## config.mk

```make
export PLATFORM = ihp-sg13g2
export DESIGN_NAME = dcache_ctrl
export DESIGN_NICKNAME = d
export VERILOG_FILES = /design/src/rtl/dcache_ctrl.sv
export SDC_FILE = /design/constraint.sdc
export NUM_CORES = 2
export LEC_CHECK = 0
export ABC_AREA = 1
export BUFFER_PORTS_ARGS = -buffer_cell sg13g2_buf_2
export CORE_MARGIN = 35
export CORE_UTILIZATION = 65
export CTS_CLUSTER_DIAMETER = 80
export CTS_CLUSTER_SIZE = 6
export DETAILED_ROUTE_END_ITERATION = 16
export PLACE_DENSITY_LB_ADDON = 0.05
export RECOVER_POWER = 50
export SYNTH_ARGS = -nofsm -noshare
export SYNTH_HDL_FRONTEND = slang
export SYNTH_SLANG_ARGS = --single-unit
```

## constraint.sdc

```tcl
create_clock -name clock -period 4.7 [get_ports clock]
set_input_delay 0.94 -clock clock [delete_from_list [all_inputs] [get_ports clock]]
set_output_delay 0.94 -clock clock [all_outputs]
set_load 0.1 [all_outputs]
```

## src/rtl/dcache_ctrl.sv

```systemverilog
// dcache_ctrl: direct-mapped, write-through, no-write-allocate data cache.
// Loads hit in zero cycles; misses refill a full line over a req/ack port.
`timescale 1ns/1ps
module dcache_ctrl #(
    parameter int NUM_LINES      = 16,
    parameter int WORDS_PER_LINE = 4
) (
    input  logic        clock,
    input  logic        reset,
    input  logic        cpu_req,
    input  logic        cpu_we,
    input  logic [31:0] cpu_addr,
    input  logic [31:0] cpu_wdata,
    output logic [31:0] cpu_rdata,
    output logic        cpu_stall,
    output logic        mem_req,
    output logic        mem_we,
    output logic [31:0] mem_addr,
    output logic [31:0] mem_wdata,
    input  logic [31:0] mem_rdata,
    input  logic        mem_ack
);

    localparam int OFF_W = $clog2(WORDS_PER_LINE);
    localparam int IDX_W = $clog2(NUM_LINES);
    localparam int TAG_W = 32 - IDX_W - OFF_W;
    localparam logic [OFF_W-1:0] LAST = OFF_W'(WORDS_PER_LINE - 1);

    typedef enum logic [1:0] {IDLE, REFILL, WRITE, DONE} state_t;

    state_t              state_q;
    logic [NUM_LINES-1:0] valid_q;
    logic [TAG_W-1:0]    tag_q  [NUM_LINES];
    logic [31:0]         data_q [NUM_LINES][WORDS_PER_LINE];
    logic [OFF_W-1:0]    cnt_q;
    logic [OFF_W-1:0]    cnt_d;
    logic                mem_req_q;
    logic                mem_we_q;
    logic [31:0]         mem_addr_q;
    logic [31:0]         mem_wdata_q;

    logic [OFF_W-1:0] off;
    logic [IDX_W-1:0] idx;
    logic [TAG_W-1:0] tag;
    logic             hit;

    assign off = cpu_addr[OFF_W-1:0];
    assign idx = cpu_addr[OFF_W+IDX_W-1:OFF_W];
    assign tag = cpu_addr[31:OFF_W+IDX_W];
    assign hit = valid_q[idx] && (tag_q[idx] == tag);
    assign cnt_d = cnt_q + OFF_W'(1);

    assign mem_req   = mem_req_q;
    assign mem_we    = mem_we_q;
    assign mem_addr  = mem_addr_q;
    assign mem_wdata = mem_wdata_q;

    // Hit data path and pipeline stall; only a load hit in IDLE avoids stalling.
    always_comb begin
        cpu_rdata = hit ? data_q[idx][off] : 32'h0;
        cpu_stall = 1'b0;
        unique case (state_q)
            IDLE:   cpu_stall = cpu_req && (cpu_we || !hit);
            REFILL: cpu_stall = 1'b1;
            WRITE:  cpu_stall = 1'b1;
            DONE:   cpu_stall = 1'b0;
            default: cpu_stall = 1'b0;
        endcase
    end

    // Control FSM with registered memory-port outputs and line valid bits.
    always_ff @(posedge clock or posedge reset) begin
        if (reset) begin
            state_q     <= IDLE;
            valid_q     <= '0;
            cnt_q       <= '0;
            mem_req_q   <= 1'b0;
            mem_we_q    <= 1'b0;
            mem_addr_q  <= '0;
            mem_wdata_q <= '0;
        end else begin
            unique case (state_q)
                IDLE: begin
                    if (cpu_req && cpu_we) begin
                        state_q     <= WRITE;
                        mem_req_q   <= 1'b1;
                        mem_we_q    <= 1'b1;
                        mem_addr_q  <= cpu_addr;
                        mem_wdata_q <= cpu_wdata;
                    end else if (cpu_req && !hit) begin
                        state_q      <= REFILL;
                        valid_q[idx] <= 1'b0;
                        cnt_q        <= '0;
                        mem_req_q    <= 1'b1;
                        mem_we_q     <= 1'b0;
                        mem_addr_q   <= {tag, idx, {OFF_W{1'b0}}};
                    end
                end
                REFILL: begin
                    if (mem_ack) begin
                        if (cnt_q == LAST) begin
                            valid_q[idx] <= 1'b1;
                            mem_req_q    <= 1'b0;
                            state_q      <= DONE;
                        end else begin
                            cnt_q      <= cnt_d;
                            mem_addr_q <= {tag, idx, cnt_d};
                        end
                    end
                end
                WRITE: begin
                    if (mem_ack) begin
                        mem_req_q <= 1'b0;
                        mem_we_q  <= 1'b0;
                        state_q   <= DONE;
                    end
                end
                DONE: state_q <= IDLE;
                default: state_q <= IDLE;
            endcase
        end
    end

    // Line storage: refill words, tag on the last word, write-through hit update.
    always_ff @(posedge clock) begin
        if (state_q == REFILL && mem_ack) begin
            data_q[idx][cnt_q] <= mem_rdata;
            if (cnt_q == LAST) begin
                tag_q[idx] <= tag;
            end
        end
        if (state_q == WRITE && mem_ack && hit) begin
            data_q[idx][off] <= cpu_wdata;
        end
    end

endmodule

```

==> run summary <==
CP most frequent cell: buf_1
Layout cell share with drive strength beyond 1: 25.58%
GRT Util Overall: 16.60%
RSZ-0062 raised after global routing: false
Reg-to-reg startpoint: tag_q[11][21]$_DFFE_PP_
Core Region: 391,600 µm²
Average wire per standard cell: 35.15 µm
Fin. Hold Viols: 0
Die H: 698.1 µm
Pre-CTS WS: -0.1081 ns
R2R depth: 20
Metal4 Resource Use GR: 1.734%
Worst hold path endpoint: mem_addr[15]$_DFFE_PP0P_
Final WL: 650,800 µm
H-Tree Depth: 6
Final period utilization: 99.55%
Largest net degree at the start of global routing: 17
Routed vias: 112,600
Placer congestion estimate: 0.5707
CP cell instances: buf_2 -> buf_2 -> buf_1 -> buf_1 -> nand3_1 -> nand2_1 -> nor2_1 -> nor2_1 -> nor2_2 -> nand2_2 -> nor2_1 -> nand2b_1 -> nor3_2 -> nand3_1 -> nor2_1 -> buf_1 -> nand3_1 -> buf_1 -> buf_1 -> a21oi_1 -> buf_1 -> buf_2 -> nand2_2 -> nand2_1
Via/cell ratio: 6.083
Final setup fails: 0
Grt total ovfl: 0
Status: finished, violations left
Slowest CP cell: a21oi_1
Worst r2r dst: data_q[0][25]$_DFFE_PP_
Clk pin slew, worst setup/hold paths: 0.02 ns
Post-synth design cell area: 256,400 µm²
Max-fanout violation count: 3
Clock Latency Late Sink: 0.48 ns
Placed Instances: 17,970
Final core utilization: 72.97%
Buf/Inv on CP: 9
PortBufs: 199
CP startpoint kind: primary input
Max stage delay on crit path: 0.62 ns
Distinct cells, synth: 35
Peak supply drop: 16,400 µV
WHS: 0.2826 ns
Initial antenna violation count: 17
Site Rows: 165
Fin cells: 18,520
First-pass GRT wire length: 916,300 µm
Initial core utilization: 65.49%
R2R setup slack: 0.97 ns
GR Layer Usage Metal2: 37.77%
Relative slew slack: 64.11%
Total Die Area: 487,400 µm²
Yosys warnings: 1
Hold Startpoint: mem_addr[15]$_DFFE_PP0P_
Postcts setup bufs: 0
Fmax: 213.7 MHz
CP Class: primary input to flop
Failing checks: max-fanout violations
Seq cells post-synth: 2,550
Sequential area share after synthesis: 48.72%
Root Driver: buf_16
Leakage: 8497 nW
Post-synthesis cell count: 14,750
Remaining DRCs: 0
Post-route ant nets: 0
Top FF cell, synth: dfrbpq_1
Critical Path Sink Type: flop
I/O pin cnt: 200
Vias in the first global route: 109,700
Gr busiest metal: Metal2
DRT iter0 DRCs: 9,374
Hold WC Path Type: flop to flop
Worst path arrival time: 5.03 ns
Dpl cell area: 263,500 µm²
DPL Wire Length: 497,500 µm
WP data required: 5.05 ns
CP top delay family: buffers and inverters
Final worst slack: 0.02105 ns
CTS tree: done
Commonest cells after routing, fill and taps aside: 4,207 x nand2_1, 3,427 x nand2_2, 2,550 x dfrbpq_1, 2,464 x tiehi, 1,626 x buf_1
Worst Hold Depth: 2
Pwr Density: 270.8 nW/µm²
Syn_area_per_cell: 17.38 µm²
Final #Nets: 18,580
Storage element area: 124,900 µm²
Max Buffers Root-to-Sink: 4
Die width: 698.1 µm
Multi-input logic area: 97,840 µm²
Layout Area Growth over Synthesis: 11.42%
Design Area, Final: 285,700 µm²
Clock skew: 0.01431 ns
Worst slew pin tran: 0.8999 ns
Tap Cells: 0
Routing usage on Metal3: 27.51%
DR pass1 iterations: 5
CP Max Fanout: 8
Slew Limit Fails: 0
CTS buffer count: 507
Commonest non-fill, non-tap cell in the layout: nand2_1
Filler cells: 17,950
Final Critical Period: 4.679 ns
CTS Sinks: 2,550
Total of max-cap violations: 0
-- flip-flops by register name, summed over array words and instances (netlist names) --
signal / flops
mem_wdata: 32
cnt_q: 2
mem_addr: 32
state_q: 2
valid_q: 16
mem_req: 1
tag_q: 416
data_q: 2048
mem_we: 1
-- stage by stage --
step / power, mW / TNS, ns
detailed placement: 53.53 / -0.1951
floorplan: 50.59 / 0
global placement: 53.10 / -0.2525
CTS: 77.18 / 0
finish: 77.37 / 0
global route: 79.43 / 0
-- cell families (layout without fill, tap and decap cells) --
kind of cell           after synthesis  in the layout  share of synthesized area (%)
XOR/XNOR                             5              5                        0.02831
multiplexers                        32             32                         0.2264
AND/OR/NAND/NOR                   8405           8405                          29.83
buffers and inverters             1599           2887                          12.64
other                                1           2474                       0.002831
flip-flops                        2550           2550                          48.72
AO/OA/AOI/OAI                     2162           2162                          8.558
-- metal layers --
layer   up-vias  wire (µm)
Metal1    54690          -
Metal2    52550     298000
Metal3     5133     293000
Metal4      266      53880
Metal5        -       5896
-- worst max-delay path by stage --
| stage | from | end | slack (ns) | depth (start not counted) |
|---|---|---|---|---|
| 4_1_cts | cpu_addr[3] | cpu_rdata[7] | 0.03 | 15 |
| 2_1_floorplan | cpu_addr[2] | cpu_rdata[21] | 0.87 | 22 |
| 5_1_grt | cpu_addr[3] | cpu_rdata[6] | 0.002 | 16 |
| 3_3_place_gp | cpu_addr[3] | cpu_rdata[13] | -0.14 | 15 |
| 6_report | cpu_addr[3] | data_q[0][25]$_DFFE_PP_ | 0.02 | 24 |
| 3_5_place_dp | cpu_addr[3] | cpu_rdata[13] | -0.11 | 15 |
-- power breakdown --
group,total (mW),internal [mW],switching (mW)
clock,23.9,16.4,7.52
combinational,10.5,4.31,6.17
sequential,43.0,39.9,3.10
total,77.4,60.6,16.8
-- worst min-delay path, stage by stage, from the launching register on --
cell	delay (ns)
dfrbpq_1	0.17
nand2_1	0.04
o21ai_1	0.04
-- layout make-up --
cell class	count	share of cell area [%]
inverter	106	0.2191
sequential	2550	43.72
clock buffer	531	8.415
tie	2464	6.259
antenna	10	0.01905
timing repair buffer	2250	7.124
multi-input combinational	10600	34.24
-- timing repair --
item,in CTS,in global routing
resized for setup,3,27
hold endpoints to repair,0,0
hold buffers,0,0
endpoints found under the setup margin,2,26
-- Yosys cell counts (3+ instances only) --
library cell | number | area, µm²
buf_1 | 394 | 2859
nand2b_1 | 4 | 36.29
inv_1 | 98 | 533.4
nor4_1 | 42 | 457.2
nand2_2 | 3778 | 41130
buf_2 | 64 | 580.6
xnor2_1 | 5 | 72.58
inv_8 | 3 | 54.43
nand2_1 | 3856 | 27990
a21oi_1 | 496 | 4500
buf_16 | 283 | 12840
nor2b_2 | 3 | 38.10
o21ai_1 | 497 | 4509
nand4_1 | 135 | 1470
nor2_2 | 78 | 849.1
or4_1 | 76 | 1103
nor2b_1 | 9 | 81.65
nor2_1 | 302 | 2192
a21oi_2 | 68 | 987.0
a22oi_1 | 1100 | 11930
inv_2 | 4 | 29.03
or3_1 | 4 | 50.80
dfrbpq_1 | 2550 | 124900
nor3_1 | 5 | 45.36
nand3_1 | 110 | 997.9
buf_8 | 505 | 11910
mux2_1 | 32 | 580.6
buf_4 | 244 | 3542
Power figures use the tool's default switching activity.
